$ cat config.mk
export PLATFORM = asap7
export DESIGN_NAME = uart_rx_fifo
export DESIGN_NICKNAME = d
export VERILOG_FILES = /design/src/rtl/uart_rx_fifo.sv
export SDC_FILE = /design/constraint.sdc
export NUM_CORES = 1
export LEC_CHECK = 0
export BUFFER_PORTS_ARGS = -buffer_cell BUFx4_ASAP7_75t_R
export CAP_MARGIN = 10
export CELL_PAD_IN_SITES_DETAIL_PLACEMENT = 2
export CELL_PAD_IN_SITES_GLOBAL_PLACEMENT = 2
export CORE_UTILIZATION = 41
export CORNER = BC
export CTS_BUF_LIST = BUFx8_ASAP7_75t_R BUFx16f_ASAP7_75t_R
export DETAILED_ROUTE_END_ITERATION = 10
export GPL_ROUTABILITY_DRIVEN = 0
export PLACE_DENSITY_LB_ADDON = 0.1
export SLEW_MARGIN = 20
export SYNTH_ARGS = -nofsm -noshare
export SYNTH_HDL_FRONTEND = slang
export SYNTH_SLANG_ARGS = --single-unit
$ cat constraint.sdc
# times in ps, capacitances in fF
create_clock -name clk -period 405 [get_ports clk]
set_input_delay 60.75 -clock clk [delete_from_list [all_inputs] [get_ports clk]]
set_output_delay 60.75 -clock clk [all_outputs]
set_load 5 [all_outputs]
$ cat src/rtl/uart_rx_fifo.sv
// Receive buffer behind the UART receiver: captures each byte on the
// receiver's done pulse into a circular FIFO and presents the oldest byte
// first-word-fall-through. Tracks occupancy, almost-full and a sticky
// overrun flag for bytes dropped while the buffer was full.
module uart_rx_fifo #(
  parameter int DEPTH_LOG2 = 4,
  parameter int AF_LEVEL   = 12
) (
  input  logic                  clk,
  input  logic                  reset,
  input  logic                  rx_done_tick,
  input  logic [7:0]            din,
  input  logic                  rd,
  input  logic                  clr_ovf,
  output logic [7:0]            dout,
  output logic                  empty,
  output logic                  full,
  output logic                  almost_full,
  output logic [DEPTH_LOG2:0]   count,
  output logic                  overrun
);

  localparam int DEPTH = 2 ** DEPTH_LOG2;
  localparam logic [DEPTH_LOG2:0] FULL_COUNT = (DEPTH_LOG2 + 1)'(DEPTH);
  localparam logic [DEPTH_LOG2:0] AF_COUNT   = (DEPTH_LOG2 + 1)'(AF_LEVEL);

  logic [7:0]            mem [DEPTH];
  logic [DEPTH_LOG2-1:0] wr_ptr_reg, wr_ptr_next;
  logic [DEPTH_LOG2-1:0] rd_ptr_reg, rd_ptr_next;
  logic [DEPTH_LOG2:0]   count_reg, count_next;
  logic                  overrun_reg, overrun_next;
  logic                  wr_acc, rd_acc, drop;

  // Flags come straight from the registered count so they move together.
  assign empty       = (count_reg == '0);
  assign full        = (count_reg == FULL_COUNT);
  assign almost_full = (count_reg >= AF_COUNT);
  assign count       = count_reg;
  assign overrun     = overrun_reg;

  // Head byte is read combinationally from the array; forced to zero when empty.
  assign dout = empty ? 8'h00 : mem[rd_ptr_reg];

  // Acceptance decisions and next-state values for pointers, count and overrun.
  always_comb begin
    rd_acc       = rd & ~empty;
    // A pop in the same cycle frees a slot, so a full FIFO can still take a byte.
    wr_acc       = rx_done_tick & (~full | rd_acc);
    drop         = rx_done_tick & ~wr_acc;
    wr_ptr_next  = wr_acc ? wr_ptr_reg + 1'b1 : wr_ptr_reg;
    rd_ptr_next  = rd_acc ? rd_ptr_reg + 1'b1 : rd_ptr_reg;
    count_next   = count_reg;
    unique case ({wr_acc, rd_acc})
      2'b10:   count_next = count_reg + 1'b1;
      2'b01:   count_next = count_reg - 1'b1;
      default: count_next = count_reg;
    endcase
    // A new drop takes priority over a clear request in the same cycle.
    overrun_next = overrun_reg;
    if (drop)
      overrun_next = 1'b1;
    else if (clr_ovf)
      overrun_next = 1'b0;
  end

  // Storage write; contents are not cleared by reset, only the pointers are.
  always_ff @(posedge clk) begin
    if (wr_acc && !reset)
      mem[wr_ptr_reg] <= din;
  end

  // Pointer, occupancy and overrun registers.
  always_ff @(posedge clk) begin
    if (reset) begin
      wr_ptr_reg  <= '0;
      rd_ptr_reg  <= '0;
      count_reg   <= '0;
      overrun_reg <= 1'b0;
    end else begin
      wr_ptr_reg  <= wr_ptr_next;
      rd_ptr_reg  <= rd_ptr_next;
      count_reg   <= count_next;
      overrun_reg <= overrun_next;
    end
  end

endmodule

Word level (Yosys, flattened, before mapping)
Memories as Yosys holds them, arrays and structs flattened. A register that Yosys moved wholly into a read port is not among the register bits.
Cells that the tools add are included.
- flip-flop bits (word level): 14
- bits in latches: 0
- bits in writable memories: 128
- ROM bits: 0
- bits of input ports: 13
- output and inout port bits: 17
- word-level logic and storage cells: 33
- memories: 1
- memories (name ; words ; width ; rd ports ; clocked after Yosys merged registers in ; wr ports ; RTL line ; text):
    mem ; 16 ; 8 ; 1 ; 1 ; 1 ; 27 ; logic [7:0] mem [DEPTH];
- $add $sub $neg: 4
- multiply operators: 0
- div/mod/pow operators: 0
- $lt $le $gt $ge: 1
- equality and inequality tests: 3
- shift-type cells: 0
- mux-type cells: 8
- bitwise gates (word level): 7
- reductions and logical operators: 5
- operator list (kind ; number):
    5-bit one-hot mux with 2 select lines ; 1
    4-bit by 1-bit adder with 4-bit output, second input constant ; 2
    4-bit 2-to-1 mux ; 2
    8-bit 2-to-1 mux ; 1
    5-bit by 1-bit adder with 5-bit output, second input constant ; 1
    5-bit equality test, second input constant ; 1
    5-bit by 4-bit >= comparator with 1-bit output, second input constant ; 1
    5-bit zero test ; 1
    5-bit by 1-bit subtractor with 5-bit output, second input constant ; 1
    1-bit 2-to-1 mux ; 4
    2-bit nonzero test ; 2
    1-bit AND ; 3
    1-bit inverter ; 3
    2-bit by 1-bit equality test with 1-bit output, second input constant ; 1
    2-bit equality test, second input constant ; 1
    1-bit logical AND ; 1
    1-bit zero test ; 1
    1-bit OR ; 1

Depth between registers and ports, before layout
Gate-level depths: netlist of the first run.
- depth after elaboration: 8
- gate-level depth with buffers: 14
- mapped depth without buffers: 13

Worst setup path after synthesis of the first run
Ideal clock, no wire load.
- path type: reg2reg
- start: reg count_reg[0], in the netlist count[0]
- end: reg count_reg[3], in the netlist count[3]
- setup time: 15.0 ps
- data arrival time: 290.8 ps
- required time: 390.0 ps
- path slack: 99.1 ps
- cell stages (with the launch flop): 15
- path buffers: 1
- period minus slack after synthesis: 305.9 ps
- path through: DFFHQNx1 AND4x1 BUFx6f NAND2x2 INVx4 OR3x1 INVx1 FAx1 INVx1 FAx1 INVx1 OR4x1 OA211x2 XNOR2x1 AND2x2
- longest elaborated chain between the ends: 7
- elaborated cells on any way between the ends: 13
- those cells by class: add/sub: 2; eq/ne: 3; mux: 1; bitwise: 5; reduce/logical: 2
- RTL lines (item ; RTL line ; text):
    from (decl) ; 30 ; logic [DEPTH_LOG2:0] count_reg, count_next;
    from (signal assigned) ; 82 ; count_reg <= count_next;
    5-bit zero test (*) ; 35 ; assign empty = (count_reg == '0);
    via empty ; 16 ; output logic empty,
    1-bit inverter (*) ; 46 ; rd_acc = rd & ~empty;
    1-bit AND (*) ; 46 ;
    1-bit OR ; 48 ; wr_acc = rx_done_tick & (~full | rd_acc);
    1-bit AND ; 48 ;
    2-bit by 1-bit equality test with 1-bit output or 2-bit equality test (tied branches) ; 53 ; unique case ({wr_acc, rd_acc})
    5-bit one-hot mux with 2 select lines or 2-bit nonzero test (tied branches) ; - ;
The timed path passes the listed nets; every way through them passes the cells marked *.
A chain may end at the register's enable or synchronous reset.

==> results of run 1 <==
## worst max-delay path, cell delays in order, from the launching register on
cell,delay [ps]
DFFHQNx3,50
BUFx6f,26
OA211x2,59
OR3x1,23
OA21x2,13
AO21x1,15
BUFx4,22
## per-layer routing
metal / up-vias / GRT usage, % / wire length [µm]
M1: 2647 / - / -
M2: 3737 / 19.2 / 938
M3: 178 / 18.3 / 1120
M4: 29 / 1.76 / 79
M5: 0 / 1.92 / 31
M6: 0 / 0 / 0
M7: - / 0 / 0
## cells in the mapped netlist
library cell / n / area (µm²)
AND2x2: 9 / 0.787
OR3x2: 1 / 0.102
BUFx3: 13 / 1.14
OR2x2: 1 / 0.0875
XOR2x2: 2 / 0.321
OR4x1: 3 / 0.306
BUFx4f: 2 / 0.233
XNOR2x1: 1 / 0.175
OR3x1: 29 / 2.54
NAND2x2: 2 / 0.292
XNOR2x2: 2 / 0.321
AO21x1: 152 / 13.3
AND4x1: 14 / 1.43
NOR2x1: 137 / 12.0
OAI22x1: 1 / 0.146
OA21x2: 9 / 0.919
FAx1: 2 / 0.408
AND3x1: 15 / 1.31
AND2x4: 8 / 1.17
AOI211x1: 2 / 0.350
NOR3x1: 1 / 0.160
BUFx2: 33 / 2.41
OA211x2: 60 / 7.00
DFFHQNx1: 146 / 42.6
BUFx6f: 12 / 1.75
OAI21x1: 2 / 0.233
NAND3x1: 3 / 0.481
INVx1: 82 / 3.59
NAND2x1: 62 / 5.42
INVx4: 1 / 0.0875
AO21x2: 1 / 0.102
## report_power, final
part / switching [µW] / internal, µW / leakage (µW)
clock network: 280 / 472 / 0.00731
registers: 66.5 / 690 / 0.0200
logic: 365 / 396 / 0.0438
total: 712 / 1560 / 0.0711
## area by class of cell
class	instances	area [µm²]
Multi-Input combinational cell	519	49.3
Clock buffer	21	6.44
Sequential cell	146	42.6
Inverter	83	3.67
Clock inverter	11	1.25
Fill cell	1510	131
Timing Repair Buffer	35	3.54
Tap cell	114	3.32
## metrics by stage
| step | std cells | util (%) | total power, µW |
|---|---|---|---|
| after floorplan | 808 | - | 1410 |
| after global placement | 897 | 42.5 | 1530 |
| after detailed placement | 897 | 42.5 | 1540 |
| after CTS | 929 | 45.7 | 2280 |
| after global routing | 929 | 45.7 | 2330 |
| final | 929 | 45.7 | 2270 |
## path summary, 6_finish.rpt
path | startpoint | slack [ps] | depth (start not counted) | end
worst min-delay path | reset | 12 | 2 | wr_ptr_reg[2]
worst min register to register | mem[10][1] | 47 | 2 | mem[10][1]
worst max-delay path | flop | 6 | 6 | dout[2]
worst max register to register | count[0] | 75 | 13 | count[3]
## cell families after synthesis
group                    after synthesis
AO/OA/AOI/OAI                        227
XOR/XNOR                               5
buffers and inverters                143
adder cells (fa/ha/maj)                2
AND/OR/NAND/NOR                      285
flip-flops                           146
==> impl_metrics.ini, run 1 <==
[final_layout]
final_area_um2 = 110
largest_reg_flops = 128
final_common_cell = AO21x1
drive_gt1_share_pct = 20.0
area_delta_synth_final_pct = 8.97
nNetsFinal = 817
diodes = 0
layout_common_cells = AO21x1, DFFHQNx1, NOR2x1

[floorplanning]
fp-row-count = 57
fp.dieW_um = 17.7
die_area_um2 = 313
initial_core_util_pct = 42.0
die_y_um = 17.7
core_area_um2 = 241
ioPinCount = 30

[routing]
vias = 6591
avgViaCountPerCell = 7.09
drc = 0
drt_iter0_markers = 112
routed_wl_um = 2170
wire_per_inst_um = 2.34
ant_nets = 0
dr.pass1.iters = 3

[clocking]
root_buffer = BUFx8
h-tree-depth = 4
hold_buffers = 0
clockBufferDepth = 2
clkSinkCount = 146
cts_setup_buffers = 0
tritoncts = built
insertion_delay_ps = 60
clk_pin_slew_worst_paths_ps = 12
ctsResizeCount = 0
cts_buffers = 17

[setup_path]
cp_max_fo = 92
critPathKind = reg -> out
worstSetupEndpointType = output pin
startpoint_type = flop
critPathRequiredTime_ps = 344
worstPathArrival_ps = 338

[synth]
ys_ff_latch = 146
synth-compound-area-share_pct = 21.8
synth-adder-area-share_pct = 0.404
synth_comb_area_leader = simple AND/OR/NAND/NOR gates
syn_area_per_cell_um2 = 0.125
synth_seq_area_share_pct = 42.1
synth-simple-area-share_pct = 25.8
netlist_area_um2 = 101
ys_types = 31
synth_xor_area_share_pct = 0.807
yosys_warnings = 1
netlist_instances = 808
syn-num-nets = 823

[grt]
grt_max_degree = 93
grt_overflow = 0
track_usage_pct = 8.51
grt_pass1_wl_um = 3450
grt_pass1_vias = 6697

[sta]
max_slew_margin_pct = 27.7
worst_pin_slew_ps = 231
rsz0062_at_grt = no
max_freq_ghz = 2.51
fin_crit_ps = 399
hold_viol_final = 0
setup_ws_ps = 6.17
min_period_over_period_pct = 98.5
fin_skew_ps = 6.68
finalSetupViolCount = 0
finalSetupTns_ps = 0
holdWs_ps = 12.3
drv_slew = 0

[place]
dp_slack_ps = 70.0
dpl-instance-area_um2 = 102
hpwl_um = 1430
numPortBuffers = 29

[power]
peakVddDrop_v = 0.00770
power_density_mw_per_mm2 = 20600
p_leak_uw = 0.0711

[min_path]
hp-class = in -> reg

[status]
status = finished, final reports clean

[run]
cap_violations = 0
(Power assumes the default switching activity.)
==> run 2, diff against run 1 <==
==> constraint.sdc (replaced) <==
# times in ps, capacitances in fF
create_clock -name clk -period 405 [get_ports clk]
set_input_delay 60.75 -clock clk [delete_from_list [all_inputs] [get_ports clk]]
set_output_delay 60.75 -clock clk [all_outputs]
set_load 1 [all_outputs]
==> impl_metrics.ini, run 2 (synthesis results as in run 1) <==
[clocking]
clk_pin_slew_worst_paths_ps = 10
insertion_delay_ps = 60
root_buffer = BUFx8
ctsResizeCount = 0
cts_setup_buffers = 0
hold_buffers = 0
cts_buffers = 17
h-tree-depth = 4
clockBufferDepth = 2
clkSinkCount = 146
tritoncts = built

[sta]
fin_skew_ps = 6.51
drv_slew = 0
max_slew_margin_pct = 49.8
finalSetupTns_ps = 0
setup_ws_ps = 42.5
rsz0062_at_grt = no
hold_viol_final = 0
finalSetupViolCount = 0
worst_pin_slew_ps = 161
fin_crit_ps = 362
max_freq_ghz = 2.76
min_period_over_period_pct = 89.5

[setup_path]
cp_max_fo = 32
worstPathArrival_ps = 302
rr_startpoint = count[0]
critPathRequiredTime_ps = 344
worstSetupEndpointType = output pin
critPathSlowestCell = OA211x2
slowest_delay_ps = 62
path_buf_inv = 2
critPathKind = reg -> out
reg2reg_depth = 13
critPathTopFamily = buffers and inverters
cp_cell_sequence = INVx1 > OA211x2 > OR3x1 > AND3x1 > OR2x2 > BUFx4
cp.depth = 6
startpoint_type = flop
rrSetupSlack_ps = 77

[power]
p_leak_uw = 0.0717
peakVddDrop_v = 0.00524
power_density_mw_per_mm2 = 20100

[min_path]
hp-class = in -> reg
hp-start = reset
hold-path-cell-count = 2

[final_layout]
layout_common_cells = AO21x1, DFFHQNx1, NOR2x1
diodes = 0
drive_gt1_share_pct = 20.1
nNetsFinal = 819
final_common_cell = AO21x1
area_delta_synth_final_pct = 9.29
n_fill_cell = 1494
largest_reg_flops = 128

[run]
cap_violations = 0

[floorplanning]
core_area_um2 = 241
ioPinCount = 30
die_area_um2 = 313
fp.dieW_um = 17.7
die_y_um = 17.7
fp-row-count = 57
initial_core_util_pct = 42.0

[routing]
ant_nets = 0
wire_per_inst_um = 2.31
drc = 0
vias = 6574
avgViaCountPerCell = 7.06
routed_wl_um = 2150
dr.pass1.iters = 3
drt_iter0_markers = 120

[grt]
grt_pass1_wl_um = 3410
grt_overflow = 0
grt_pass1_vias = 6664
grt_max_degree = 33
track_usage_pct = 8.42

[place]
numPortBuffers = 29
hpwl_um = 1450
dp_slack_ps = 71.2

[status]
status = finished, final reports clean
-- run 2: through the flow --
stage | std cells | hold WS, ps | utilization, % | area [µm²] | power (µW)
3_3_place_gp | 899 | 46.0 | 42.6 | 103 | 1470
6_report | 931 | 14.1 | 45.9 | 111 | 2220
4_1_cts | 931 | 13.3 | 45.9 | 111 | 2230
3_5_place_dp | 899 | 46.3 | 42.6 | 103 | 1480
5_1_grt | 931 | 12.2 | 45.9 | 111 | 2280
2_1_floorplan | 808 | 44.9 | - | 101 | 1350
-- run 2: area by class of cell --
cell class	count	area (µm²)	share of cell area [%]
multi-input cells	519	49.3	44.6
flip-flops and latches	146	42.6	38.6
clock buffers	22	6.77	6.12
repair buffers	37	3.83	3.47
inverters	83	3.67	3.32
well taps	114	3.32	3.01
clock inverters	10	0.962	0.871
-- run 2: metal layers --
metal / global-route usage [%] / up-vias / wire length (µm)
M7: 0 / - / 0
M3: 17.9 / 159 / 1110
M4: 2.20 / 29 / 79
M2: 18.9 / 3734 / 938
M5: 1.69 / 0 / 29
M1: - / 2652 / -
M6: 0 / 0 / 0
-- run 2: where the power goes --
group          leakage, µW  total [µW]  switching [µW]  internal (µW)
Combinational       0.0443         698             304            394
Clock              0.00735         751             263            488
Sequential          0.0200         767            76.0            691
Total               0.0717        2220             644           1570
-- run 2: worst paths after layout --
kind / end
worst max-delay path: dout[1]
worst min-delay path: wr_ptr_reg[2]
worst max register to register: count[3]
worst min register to register: mem[10][1]
==> run 3, diff against run 2 <==
- BUFFER_PORTS_ARGS: -buffer_cell BUFx4_ASAP7_75t_R -> default
- CORE_UTILIZATION: 41 -> 42
- DONT_BUFFER_PORTS: default -> 1
==> impl_metrics.ini, run 3 (synthesis results as in run 1) <==
[sta]
worst_pin_slew_ps = 168
rsz0062_at_grt = no
finalSetupTns_ps = 0
hold_viol_final = 0
max_freq_ghz = 2.80
holdWs_ps = 2.27
drv_slew = 0
fin_skew_ps = 5.52
fin_crit_ps = 357
finalSetupViolCount = 0
max_slew_margin_pct = 47.5
min_period_over_period_pct = 88.3

[clocking]
root_buffer = BUFx8
cts_buffers = 17
h-tree-depth = 4
insertion_delay_ps = 60
cts_setup_buffers = 0
hold_buffers = 1
clk_pin_slew_worst_paths_ps = 13
tritoncts = built
clkSinkCount = 146
ctsResizeCount = 0
clockBufferDepth = 2

[run]
cap_violations = 0

[power]
peakVddDrop_v = 0.00581
power_density_mw_per_mm2 = 19900
p_leak_uw = 0.0686

[floorplanning]
ioPinCount = 30
initial_core_util_pct = 42.5
die_area_um2 = 307
die_y_um = 17.5
core_area_um2 = 238
fp.dieW_um = 17.5
fp-row-count = 57

[final_layout]
area_delta_synth_final_pct = 5.70
seq_area_um2 = 42.6
layout_common_cells = AO21x1, DFFHQNx1, NOR2x1
n_fill_cell = 1454
diodes = 0
drive_gt1_share_pct = 17.2
largest_reg_flops = 128
nNetsFinal = 788
multi_input_area_um2 = 49.3
final_common_cell = AO21x1

[setup_path]
cp_max_fo = 66
rrSetupSlack_ps = 76
cp_cell_sequence = BUFx6f > OA211x2 > OR3x1 > OA21x2 > AO21x1
worstSetupEndpointType = output pin
startpoint_type = flop
reg2reg_depth = 13
cp.depth = 5
slowest_delay_ps = 65
critPathTopFamily = compound AO/OA/AOI/OAI gates
critPathSlowestCell = DFFHQNx3
worstPathArrival_ps = 297
path_buf_inv = 1
critPathRequiredTime_ps = 344
critPathKind = reg -> out
r2r_end = count[3]
rr_startpoint = count[0]

[grt]
grt_pass1_wl_um = 3450
track_usage_pct = 9.07
grt_pass1_vias = 6520
grt_max_degree = 67
grt_overflow = 0

[min_path]
hold-path-cell-count = 1
hp-class = in -> reg
hp-start = din[1]
hold_path_end = mem[12][1]

[routing]
avgViaCountPerCell = 7.35
wl_m2_um = 961
ant_nets = 0
wire_per_inst_um = 2.48
dr.pass1.iters = 4
drt_iter0_markers = 137
dr_wl_m4_um = 119
routed_wl_um = 2230
drc = 0
vias = 6617
route.m3.wl_um = 1110

[status]
status = finished, final reports clean

[place]
numPortBuffers = 0
hpwl_um = 1440
[run 3: worst max-delay path by stage]
stage / start / end
after floorplan: count[0] / count[3]
after global placement: count[0] / count[3]
after detailed placement: count[0] / count[3]
after CTS: flop / dout[2]
after global routing: flop / dout[4]
final: flop / dout[0]
[run 3: power breakdown]
| group | leakage, µW | internal [µW] | switching (µW) | total, µW |
|---|---|---|---|---|
| Combinational | 0.0415 | 335 | 295 | 629 |
| Sequential | 0.0200 | 690 | 70.4 | 761 |
| Clock | 0.00718 | 461 | 277 | 739 |
| Total | 0.0686 | 1490 | 642 | 2130 |
[run 3: area by class of cell]
type | instances | area share [%]
clock buffer | 20 | 5.87
clock inverter | 12 | 1.02
inverter | 83 | 3.44
multi-input combinational | 519 | 46.2
sequential | 146 | 39.9
tap | 114 | 3.11
timing repair buffer | 6 | 0.532
[run 3: per-layer routing]
layer / GRT usage, % / part of all wire (%) / vias to the layer above
M7: 0 / 0 / -
M6: 0 / 0 / 0
M5: 1.69 / 1.5 / 0
M4: 2.42 / 5.3 / 40
M3: 18.8 / 50 / 183
M2: 21.1 / 43 / 3804
M1: - / - / 2590
[run 3: stage by stage]
| stage | util (%) | worst slack [ps] | power (µW) | area [µm²] | std cells |
|---|---|---|---|---|---|
| finish | 45.0 | 47.5 | 2130 | 107 | 900 |
| global route | 45.0 | 41.8 | 2190 | 107 | 900 |
| CTS | 45.0 | 55.4 | 2140 | 107 | 900 |
| detailed placement | 41.8 | 70.1 | 1410 | 99.4 | 867 |
| global placement | 41.8 | 79.2 | 1400 | 99.4 | 867 |
| floorplan | - | 106 | 1350 | 101 | 808 |
